## config.mk

```make
export PLATFORM = ihp-sg13g2
export DESIGN_NAME = sd_image_server
export DESIGN_NICKNAME = d
export VERILOG_FILES = /design/src/rtl/sd_image_server.sv
export SDC_FILE = /design/constraint.sdc
export NUM_CORES = 1
export LEC_CHECK = 0
export BUFFER_PORTS_ARGS = -buffer_cell sg13g2_buf_2
export CAP_MARGIN = 25
export CORE_MARGIN = 17
export CORE_UTILIZATION = 58
export DETAILED_ROUTE_END_ITERATION = 8
export GPL_TIMING_DRIVEN = 0
export HOLD_SLACK_MARGIN = 0.05
export MAX_ROUTING_LAYER = Metal4
export PLACE_DENSITY_LB_ADDON = 0.1
export SYNTH_ARGS = -nofsm -noshare
export SYNTH_HDL_FRONTEND = slang
export SYNTH_SLANG_ARGS = --single-unit
```

## constraint.sdc

```tcl
create_clock -name clock -period 3.65 [get_ports clock]
set_clock_uncertainty 0.05 [all_clocks]
set_input_delay 0.5475 -clock clock [delete_from_list [all_inputs] [get_ports clock]]
set_output_delay 0.5475 -clock clock [all_outputs]
set_load 0.005 [all_outputs]
```

## src/rtl/sd_image_server.sv

```systemverilog
// Sector server for the floppy controller's SD buffer port: moves one 512-byte
// sector per request between the controller buffer and byte-wide image memory.
module sd_image_server #(
  parameter int          AW      = 21,
  parameter logic [7:0]  FILL    = 8'hE5,
  parameter int          BUF_LAT = 1
) (
  input  logic          clock,
  input  logic          reset,
  input  logic          sdRd,
  input  logic          sdWr,
  input  logic [31:0]   sdLba,
  output logic          sdAck,
  output logic [8:0]    sdA,
  output logic [7:0]    sdQ,
  output logic          sdW,
  input  logic [7:0]    sdD,
  input  logic [AW:0]   imgSz,
  output logic [AW-1:0] memA,
  output logic          memRd,
  output logic          memWr,
  output logic [7:0]    memD,
  input  logic [7:0]    memQ,
  input  logic          memRdy,
  output logic          busy
);

  typedef enum logic [2:0] {
    IDLE, RD_REQ, RD_PUT, WR_ADDR, WR_DATA, WR_WAIT, DONE
  } state_t;

  state_t        st;
  logic [8:0]    idx;
  logic [AW-1:0] base;
  logic          oor;
  logic [3:0]    latc;

  // Range test runs at full 41-bit width so huge LBAs never alias into range.
  logic [40:0]   sec_start, sz41;
  logic          oor_now;
  logic [AW-1:0] addr;

  assign sec_start = {sdLba, 9'b0};
  assign sz41      = {{(40-AW){1'b0}}, imgSz};
  assign oor_now   = (imgSz == '0) || (sec_start >= sz41);
  assign addr      = base + {{(AW-9){1'b0}}, idx};

  always_ff @(posedge clock) begin
    if (reset) begin
      st    <= IDLE;
      idx   <= '0;
      base  <= '0;
      oor   <= 1'b0;
      latc  <= '0;
      sdAck <= 1'b0;
      sdA   <= '0;
      sdQ   <= '0;
      sdW   <= 1'b0;
      memA  <= '0;
      memRd <= 1'b0;
      memWr <= 1'b0;
      memD  <= '0;
      busy  <= 1'b0;
    end else begin
      sdW <= 1'b0;
      case (st)
        IDLE: if (sdRd || sdWr) begin
          base  <= sec_start[AW-1:0];
          oor   <= oor_now;
          idx   <= '0;
          sdA   <= '0;
          latc  <= '0;
          sdAck <= 1'b1;
          busy  <= 1'b1;
          st    <= sdRd ? RD_REQ : WR_ADDR;
        end
        // First cycle issues the access; memRdy only counts once memRd is up.
        RD_REQ: begin
          if (oor) begin
            sdQ <= FILL;
            sdA <= idx;
            sdW <= 1'b1;
            st  <= RD_PUT;
          end else if (!memRd) begin
            memA  <= addr;
            memRd <= 1'b1;
          end else if (memRdy) begin
            memRd <= 1'b0;
            sdQ   <= memQ;
            sdA   <= idx;
            sdW   <= 1'b1;
            st    <= RD_PUT;
          end
        end
        RD_PUT: begin
          if (idx == 9'd511) begin
            sdAck <= 1'b0;
            st    <= DONE;
          end else begin
            idx <= idx + 9'd1;
            st  <= RD_REQ;
          end
        end
        WR_ADDR: begin
          if (latc == 4'(BUF_LAT - 1)) st <= WR_DATA;
          else latc <= latc + 4'd1;
        end
        WR_DATA: begin
          memD  <= sdD;
          memA  <= addr;
          memWr <= !oor;
          st    <= WR_WAIT;
        end
        WR_WAIT: if (oor || memRdy) begin
          memWr <= 1'b0;
          if (idx == 9'd511) begin
            sdAck <= 1'b0;
            st    <= DONE;
          end else begin
            idx  <= idx + 9'd1;
            sdA  <= idx + 9'd1;
            latc <= '0;
            st   <= WR_ADDR;
          end
        end
        // Held request levels park here so they cannot retrigger.
        DONE: if (!sdRd && !sdWr) begin
          busy <= 1'b0;
          st   <= IDLE;
        end
        default: st <= IDLE;
      endcase
    end
  end

endmodule

```

==> run summary, run 1 <==
Mapped Cells: 518
1st-iter DRT viols: 371
Pre-Repair DR Iteration Count: 4
type of the worst setup path: flip-flop to flip-flop
Place WS: 1.77 ns
P_sw: 651 µW
Layout area overhead: 29.1%
post-synthesis simple-gate area fraction: 0.278
Min Hold Slack: 0.238 ns
Net Sw Frac: 0.254
combinational power share: 0.253
Yosys reg bits: 80
CTS tree: built
global-route wire length before repair: 27500 µm
clock share of power: 0.212
CP Cell Sequence: buf_16, buf_1, nand4_1, nor2_1, nand3_1, buf_4, o21ai_1, a21oi_1, nor3_1
leading area contributor after synthesis: dfrbpq_1
maxcap violations: 0
Final ANT Viol Nets: 0
Setup crit end kind: flip-flop
die area: 0.0227 mm²
Max-slew headroom: 0.842
antenna cell count: 0
slowest library cell on the worst path: nand4_1
FMAX: 580 MHz
DIE WIDTH: 151 µm
Clock Root Buffer: buf_4
max-fanout violation count: 1
ratio of cells with drive above 1 in the final layout: 0.222
Setup Viol. Count Final: 0
vias per cell: 5.52
largest cells by area after synthesis: dfrbpq_1 (50%), nand2_1 (10%), a21oi_1 (7.8%)
wire per inst: 22.6 µm
CP max stage delay: 0.30 ns
Starting Density: 0.598
Netlist Area Pre-Place: 0.00788 mm²
Int Pwr: 1.91 mW
standard-cell rows: 30
maximum VDD drop: 3030 µV
CTS Hold Bufs: 0
H-Tree Depth: 4
Pwr Density: 252 mW/mm²
outcome: finished, violations left
CP arrival: 1.87 ns
Worst-Skew Late Latency: 0.34 ns
Vias: 4227
Req. time, crit path: 3.79 ns
post-CTS setup buffer count: 0
commonest non-fill, non-tap cells in the layout: buf_2 (138), nand2_1 (111), dfrbpq_1 (80), tiehi (80), a21oi_1 (68)
Slew Viols, Final: 0
XOR/XNOR Fraction of Synth Area: 0.0258
antenna violations before repair: 0
drt drc: 0
CP Max Fanout: 8
Ports: 126
share of the synthesized area in the top cell type: 0.497
minimum clock period: 1.72 ns
largest net degree at the start of global routing: 17
Startpoint Class: flip-flop
CTS max path bufs: 2
Leakage: 239 nW
Final period util: 0.472
post-synthesis sequential area ratio: 0.497
nets: 843
vias in the first global route: 4293
Layout Utilization: 0.772
setup ws final: 1.93 ns
clock-pin slew on the worst setup and hold paths: 0.03 ns
PortBufs: 124
detailed placement HPWL: 14000 µm
Global Route Usage Sum: 0.149
Fin Setup TNS: 0 ns
Inserted Clock Buffers: 17
Syn Area/Cell: 15.2 µm²
Fin. Hold Viols: 0
total gr overflow: 0
sequential power share: 0.535
main combinational cell family by area after synthesis: simple AND/OR/NAND/NOR gates
Slew @ Worst Pin: 0.396 ns
Hold Path Class: flip-flop to flip-flop
Die Y: 151 µm
Synth warnings: 1
core area: 0.0132 mm²
PostCTS Resize Cnt: 0
post-synthesis compound-gate area fraction: 0.139
commonest non-fill, non-tap cell in the layout: buf_2
RSZ-0062 raised after global routing: false
# Taps: 0
clk sinks: 80
RD Place Congestion: 0.762
synth unique cells: 33
violated checks: fanout limit
post-synthesis mux area share: 0
WL final: 17300 µm
==> area by class of cell <==
cell class | count | area, µm²
Sequential cell | 80 | 3920
Multi-Input combinational cell | 390 | 3490
Fill cell | 628 | 3000
Timing Repair Buffer | 152 | 1330
Tie cell | 80 | 581
Buffer | 38 | 410
Clock buffer | 17 | 392
Inverter | 9 | 50.8
==> cell usage after synthesis, drive strengths merged <==
master / n
a21o: 5
a21oi: 70
a221oi: 4
a22oi: 10
and2: 6
and3: 1
and4: 2
buf: 38
dfrbpq: 80
inv: 9
nand2: 111
nand2b: 18
nand3: 20
nand3b: 4
nand4: 4
nor2: 44
nor2b: 9
nor3: 27
nor4: 9
o21ai: 24
or2: 6
or3: 2
tiehi: 1
xnor2: 10
xor2: 4
==> routing by layer <==
metal	track usage	wire, µm
Metal5	-	0
Metal2	0.285	9270
Metal3	0.158	7130
Metal4	0.00224	934
==> flip-flops by register name, indices dropped and copies added, names as in the netlist <==
| signal | count |
|---|---|
| base | 12 |
| busy | 1 |
| idx | 9 |
| latc | 4 |
| memA | 21 |
| memD | 8 |
| memRd | 1 |
| memWr | 1 |
| oor | 1 |
| sdA | 9 |
| sdAck | 1 |
| sdQ | 8 |
| sdW | 1 |
| st | 3 |
==> path summary, 6_finish.rpt <==
check,depth (start not counted),start,slack (ns),end
setup / recovery,9,idx[0],1.93,st[2]
hold / removal,2,sdA[0],0.24,sdA[0]
setup reg to reg,9,idx[0],1.93,st[2]
hold reg to reg,2,sdA[0],0.24,sdA[0]
==> worst max-delay path, delay by kind of cell, from the launching register on <==
kind / cells / cell delay, ns
AO/OA/AOI/OAI: 2 / 0.19
AND/OR/NAND/NOR: 4 / 0.73
buffers and inverters: 3 / 0.38
flip-flops: 1 / 0.23
==> logic make-up (layout without fill, tap and decap cells) <==
logic type,after synthesis,after routing
buf+inv,47,216
compound gates,113,113
other cells,1,80
simple gates,263,263
flops,80,80
xor+xnor,14,14
==> through the flow <==
| stage | instance area (µm²) | total power, mW | cells |
|---|---|---|---|
| finish | 10200 | 2.56 | 766 |
| CTS | 10200 | 2.57 | 766 |
| global placement | 9580 | 1.96 | 721 |
| global route | 10200 | 2.70 | 766 |
| detailed placement | 9780 | 2.02 | 749 |
| floorplan | 8450 | 1.79 | 597 |
==> power groups by stage <==
stage               registers, mW  clock network (mW)  logic (mW)
detailed placement           1.38                   0       0.640
global route                 1.38               0.594       0.726
finish                       1.37               0.545       0.648
floorplan                    1.38                   0       0.410
global placement             1.38                   0       0.583
CTS                          1.37               0.557       0.645
Note: power is estimated with default switching activity, not from simulation.
==> inputs of run 2 (changes only) <==
- CORE_UTILIZATION: 58 -> 54
- clock period: 3.65 -> 1.7 ns (I/O delays scaled with it)
==> run 2 against run 1 <==
Against the previous run:
- the run still ends with fanout limit unresolved
- worst hold slack got worse by 0.17 ns
- non-clock buffer count grew 24
- routed wire length is 3.5% higher
- largest cell class unchanged
- critical endpoint is now idx[6]
- die area rose by 5.7%
- final cell count rose by 3.1%
- via count grew 1.7%
- design area rose by 3.9%
- combinational power grew 130%
- flip-flop and latch count is the same
- clock-buffer cell count did not move
- sequential power grew 110%
==> run summary, run 2 (synthesis results as in run 1) <==
outcome: finished, violations left
violated checks: fanout limit
biggest regs: memA x21, base x12
Hold Path Class: input port to flip-flop
DIE WIDTH: 155 µm (+2.8%)
maximum VDD drop: 19100 µV (+530%)
CTS tree: built
CP arrival: 1.75 ns (-0.12 ns)
antenna violations before repair: 0 (unchanged)
Fin Setup TNS: 0 ns (unchanged)
Layout Utilization: 0.748 (-0.0238)
Req. time, crit path: 1.86 ns (-1.93 ns)
1st-iter DRT viols: 314 (-15%)
H-Tree Depth: 4 (unchanged)
Die Y: 155 µm (+2.8%)
Global Route Usage Sum: 0.141 (-0.00839)
WL final: 17900 µm (+3.5%)
antenna cell count: 0 (unchanged)
max FFs per register: 21 (unchanged)
Leakage: 280 nW (+17%)
type of the worst setup path: flip-flop to flip-flop
clock-pin slew on the worst setup and hold paths: 0.04 ns (about the same)
largest net degree at the start of global routing: 17 (unchanged)
# Taps: 0 (unchanged)
Pwr Density: 531 mW/mm² (+110%)
Fin. Hold Viols: 0 (unchanged)
Max-slew headroom: 0.837 (-0.00543)
Pre-Repair DR Iteration Count: 5 (+1)
PortBufs: 124 (unchanged)
die area: 0.0240 mm² (+5.7%)
drt drc: 0 (unchanged)
Setup crit end kind: flip-flop
wire per inst: 22.7 µm (+0.36%)
FMAX: 628 MHz (+8.3%)
Final ANT Viol Nets: 0 (unchanged)
Slew Viols, Final: 0 (unchanged)
commonest non-fill, non-tap cell in the layout: buf_2
standard-cell rows: 31 (+3.3%)
detailed placement HPWL: 14200 µm (+1.3%)
CP Max Fanout: 8 (unchanged)
maxcap violations: 0 (unchanged)
Vias: 4300 (+1.7%)
Worst-Skew Late Latency: 0.33 ns (about the same)
Layout area overhead: 34.1%
total gr overflow: 0 (unchanged)
minimum clock period: 1.59 ns (-0.132 ns)
fin cells: 790 (+3.1%)
Ports: 126 (unchanged)
Inserted Clock Buffers: 17 (unchanged)
global-route wire length before repair: 27800 µm (+1.3%)
max-fanout violation count: 1 (unchanged)
reg2reg path depth: 10 (+1)
vias in the first global route: 4324 (+0.72%)
core area: 0.0141 mm² (+7.2%)
dpl cells: 749 (unchanged)
Clock Root Buffer: buf_4
CTS max path bufs: 2 (unchanged)
clk sinks: 80 (unchanged)
Hold Path Stages: 3 (+1)
Final period util: 0.936 (+0.464)
Reg with most FFs: memA
commonest non-fill, non-tap cells in the layout: buf_2 (145), nand2_1 (110), dfrbpq_1 (80), tiehi (80), a21oi_1 (68)
vias per cell: 5.44 (-1.4%)
nets: 867 (+2.8%)
Slew @ Worst Pin: 0.410 ns (+0.0136 ns)
Starting Density: 0.558 (-0.0400)
ratio of cells with drive above 1 in the final layout: 0.229 (+0.00718)
Setup Viol. Count Final: 0 (unchanged)
Startpoint Class: flip-flop
RD Place Congestion: 0.782 (+2.7%)
-- run 2: cell types whose count changed in the layout (fill, tap and decap cells not counted), sizes merged --
cell,delta
dlygate4sd3,+20
buf,+4
-- run 2: cell type report --
type                    count  area [µm²]
inverters                   9        50.8
clock buffers              17         392
fillers                   684        3550
plain buffers              38         410
flip-flops and latches     80        3920
tie cells                  80         581
repair buffers            176        1700
multi-input cells         390        3510
-- run 2: power by group --
group / switching [mW] / internal [mW]
sequential: 0.0843 / 2.86
combinational: 0.885 / 0.598
clock: 0.471 / 0.709
-- run 2: worst max-delay path: stages (launching register included) --
cell and delay [ns]:
dfrbpq_1 0.22, buf_16 0.09, buf_1 0.15, nand4_1 0.13, buf_4 0.12, nor3_2 0.12, buf_1 0.20, nor2_1 0.07
o21ai_1 0.11, a22oi_1 0.12, nor2_1 0.08
-- run 2: final timing paths --
check / from / to / slack [ns]
hold reg to reg: sdA[5] / sdA[5] / 0.24
setup / recovery: idx[0] / idx[6] / 0.11
setup reg to reg: idx[0] / idx[6] / 0.11
hold / removal: memQ[1] / sdQ[1] / 0.07
-- run 2: timing repair --
item / CTS / global route
pin swaps: 0 / 2
endpoints found under the hold margin: 16 / 4
resized for setup: 0 / 9
endpoints found under the setup margin: 16 / 46
hold buffers: 16 / 4
setup buffers: 1 / 3
-- run 2: routing by layer --
metal   share of wire  vias up  wire length, µm  GRT usage
Metal2           0.54     1890             9760      0.266
Metal3           0.41      125             7340      0.149
Metal1              -     2285                -          -
Metal4          0.047        0              844    0.00494
Metal5              0        -                0          -
-- run 2: through the flow --
stage / worst slack, ns / hold WS, ns / total power [mW] / area [µm²]
after floorplan: 0.443 / 0.223 / 3.83 / 8450
after CTS: 0.00907 / 0.0519 / 5.58 / 10400
final: 0.109 / 0.0693 / 5.61 / 10600
after detailed placement: -0.0276 / 0.235 / 4.36 / 9780
after global placement: 0.197 / 0.232 / 4.22 / 9580
after global routing: -0.00774 / 0.0561 / 5.88 / 10600
==> inputs of run 3 (changes only) <==
- BUFFER_PORTS_ARGS: -buffer_cell sg13g2_buf_2 -> not set
- CORE_MARGIN: 17 -> not set
- CORE_UTILIZATION: 54 -> 50
- DONT_BUFFER_PORTS: not set -> 1
==> run 3 against run 2 <==
Against the previous run:
- the flow still finishes with violations (fanout limit)
- final cell count fell by 15%
- register-to-register slack improved by 0.05 ns
- non-clock buffer count fell by 117
- power fell by 2.9%
- worst setup slack improved by 0.048 ns
- design area fell by 9.6%
- first-iteration DRC count fell by 33%
- utilization fell by 12 points
- clock-buffer cell count did not move
- via count fell by 8.8%
- fmax rose by 3.1%
- critical path depth rose by 1
- critical path type unchanged
- critical endpoint is now sdA[5]
==> run summary, run 3 (synthesis results as in run 1) <==
H-Tree Depth: 4 (unchanged)
Pre-Repair DR Iteration Count: 4 (-1)
combinational power share: 0.240 (-0.025)
maxcap violations: 0 (unchanged)
standard-cell rows: 32 (+3.2%)
FMAX: 648 MHz (+3.1%)
Ports: 126 (unchanged)
die area: 0.0258 mm² (+7.6%)
Min Hold Slack: 0.0701 ns (+0.000792 ns)
core area: 0.0151 mm² (+6.9%)
Layout area overhead: 21.3%
clk sinks: 80 (unchanged)
P_sw: 1.37 mW (-4.9%)
total gr overflow: 0 (unchanged)
violated checks: fanout limit
RSZ-0062 raised after global routing: false
RD Place Congestion: 0.810 (+3.6%)
Fin. Hold Viols: 0 (unchanged)
Req. time, crit path: 1.84 ns (-0.02 ns)
commonest non-fill, non-tap cells in the layout: nand2_1 (110), dfrbpq_1 (80), tiehi (80), a21oi_1 (68), nor2_1 (42)
Starting Density: 0.522 (-0.0362)
CP Max Fanout: 8 (unchanged)
Leakage: 394 nW (+41%)
Pwr Density: 570 mW/mm² (+7.4%)
antenna violations before repair: 0 (unchanged)
type of the worst setup path: flip-flop to flip-flop
wire per inst: 25.1 µm (+11%)
minimum clock period: 1.54 ns (-0.0484 ns)
outcome: finished, violations left
largest net degree at the start of global routing: 17 (unchanged)
vias per cell: 5.83 (+7.0%)
Clock Root Buffer: buf_4
Worst Hold Path EP: memWr
dpl cells: 625 (-17%)
nets: 750 (-13%)
Startpoint Class: flip-flop
clock-pin slew on the worst setup and hold paths: 0.03 ns (about the same)
Setup Viol. Count Final: 0 (unchanged)
WL final: 16900 µm (-5.7%)
sequential power share: 0.545 (+0.020)
FF-to-FF setup slack: 0.16 ns (+0.05 ns)
Hold Path Stages: 3 (unchanged)
biggest regs: memA x21, base x12
drt drc: 0 (unchanged)
Place WS: -0.00567 ns (+0.0219 ns)
Net Sw Frac: 0.252 (-0.00542)
Max-slew headroom: 0.845 (+0.00890)
CP arrival: 1.69 ns (-0.06 ns)
clock share of power: 0.216 (+0.005)
Worst-Skew Late Latency: 0.33 ns (about the same)
Setup crit end kind: flip-flop
min-delay src: memRdy
CTS max path bufs: 2 (unchanged)
max FFs per register: 21 (unchanged)
max-fanout violation count: 1 (unchanged)
# Taps: 0 (unchanged)
CTS tree: built
Int Pwr: 4.07 mW (-2.2%)
Inserted Clock Buffers: 17 (unchanged)
DIE WIDTH: 161 µm (+3.7%)
Hold Path Class: input port to flip-flop
global-route wire length before repair: 26600 µm (-4.5%)
antenna cell count: 0 (unchanged)
ratio of cells with drive above 1 in the final layout: 0.0862 (-0.143)
1st-iter DRT viols: 209 (-33%)
Die Y: 161 µm (+3.7%)
Global Route Usage Sum: 0.125 (-0.0156)
Reg with most FFs: memA
Layout fillers: 795 (+16%)
PortBufs: 0 (-100%)
reg2reg start: idx[1]
fin cells: 673 (-15%)
reg2reg path depth: 11 (+1)
Final period util: 0.908 (-0.0285)
Slew Viols, Final: 0 (unchanged)
vias in the first global route: 4017 (-7.1%)
setup ws final: 0.157 ns (+0.0484 ns)
Slew @ Worst Pin: 0.388 ns (-0.0223 ns)
Vias: 3921 (-8.8%)
maximum VDD drop: 10500 µV (-45%)
commonest non-fill, non-tap cell in the layout: nand2_1
Reg2Reg Capture Point: sdA[5]
Final ANT Viol Nets: 0 (unchanged)
detailed placement HPWL: 13400 µm (-5.5%)
run 3: power groups by stage:
stage	sequential, mW	clock, mW	combinational [mW]
after floorplan	2.95	0	0.881
after global placement	2.99	0	1.12
after detailed placement	3.00	0	1.22
after CTS	2.97	1.20	1.29
after global routing	2.99	1.28	1.46
final	2.96	1.17	1.31
run 3: layout make-up:
cell class / count / area [µm²] / area share
Sequential cell: 80 / 3920 / 0.410
Multi-Input combinational cell: 390 / 3500 / 0.367
Timing Repair Buffer: 59 / 700 / 0.0733
Tie cell: 80 / 581 / 0.0608
Buffer: 38 / 410 / 0.0429
Clock buffer: 17 / 392 / 0.0410
Inverter: 9 / 50.8 / 0.00532
run 3: repair_timing:
item,in CTS,in global routing
setup endpoints to repair,10,46
setup buffers,1,2
gates resized for setup,3,8
pin swaps,0,1
endpoints found under the hold margin,28,0
hold buffers,28,0
run 3: critical path: stages, from the launching register on:
cell      delay, ns
dfrbpq_1       0.19
buf_8          0.08
buf_2          0.12
and4_1         0.18
buf_1          0.12
nand4_1        0.13
nand2_1        0.09
a21o_1         0.12
buf_2          0.07
buf_2          0.11
nand2_1        0.07
a21oi_1        0.08
run 3: per-layer routing:
metal   track usage  part of all wire  wire length [µm]  vias up
Metal4            0             0.034               577        0
Metal5            -                 0                 0        -
Metal3        0.138              0.44              7430       98
Metal1            -                 -                 -     2054
Metal2        0.234              0.53              8910     1769
run 3: worst max path at each step:
stage | start | to | slack, ns | cells past startpoint
final | idx[1] | sdA[5] | 0.16 | 11
after global routing | idx[1] | sdA[4] | 0.03 | 11
after CTS | st[2] | memA[14] | 0.002 | 11
after detailed placement | st[2] | memA[7] | -0.006 | 10
after global placement | idx[0] | latc[3] | 0.24 | 6
after floorplan | idx[0] | st[1] | 0.44 | 8
run 3: through the flow:
stage          utilization  cell area [µm²]  total power [mW]  setup TNS, ns
3_5_place_dp         0.573             8650              4.22       -0.00567
2_1_floorplan            -             8450              3.83              0
5_1_grt              0.633             9550              5.73              0
3_3_place_gp         0.560             8450              4.12              0
4_1_cts              0.631             9520              5.46              0
6_report             0.633             9550              5.44              0
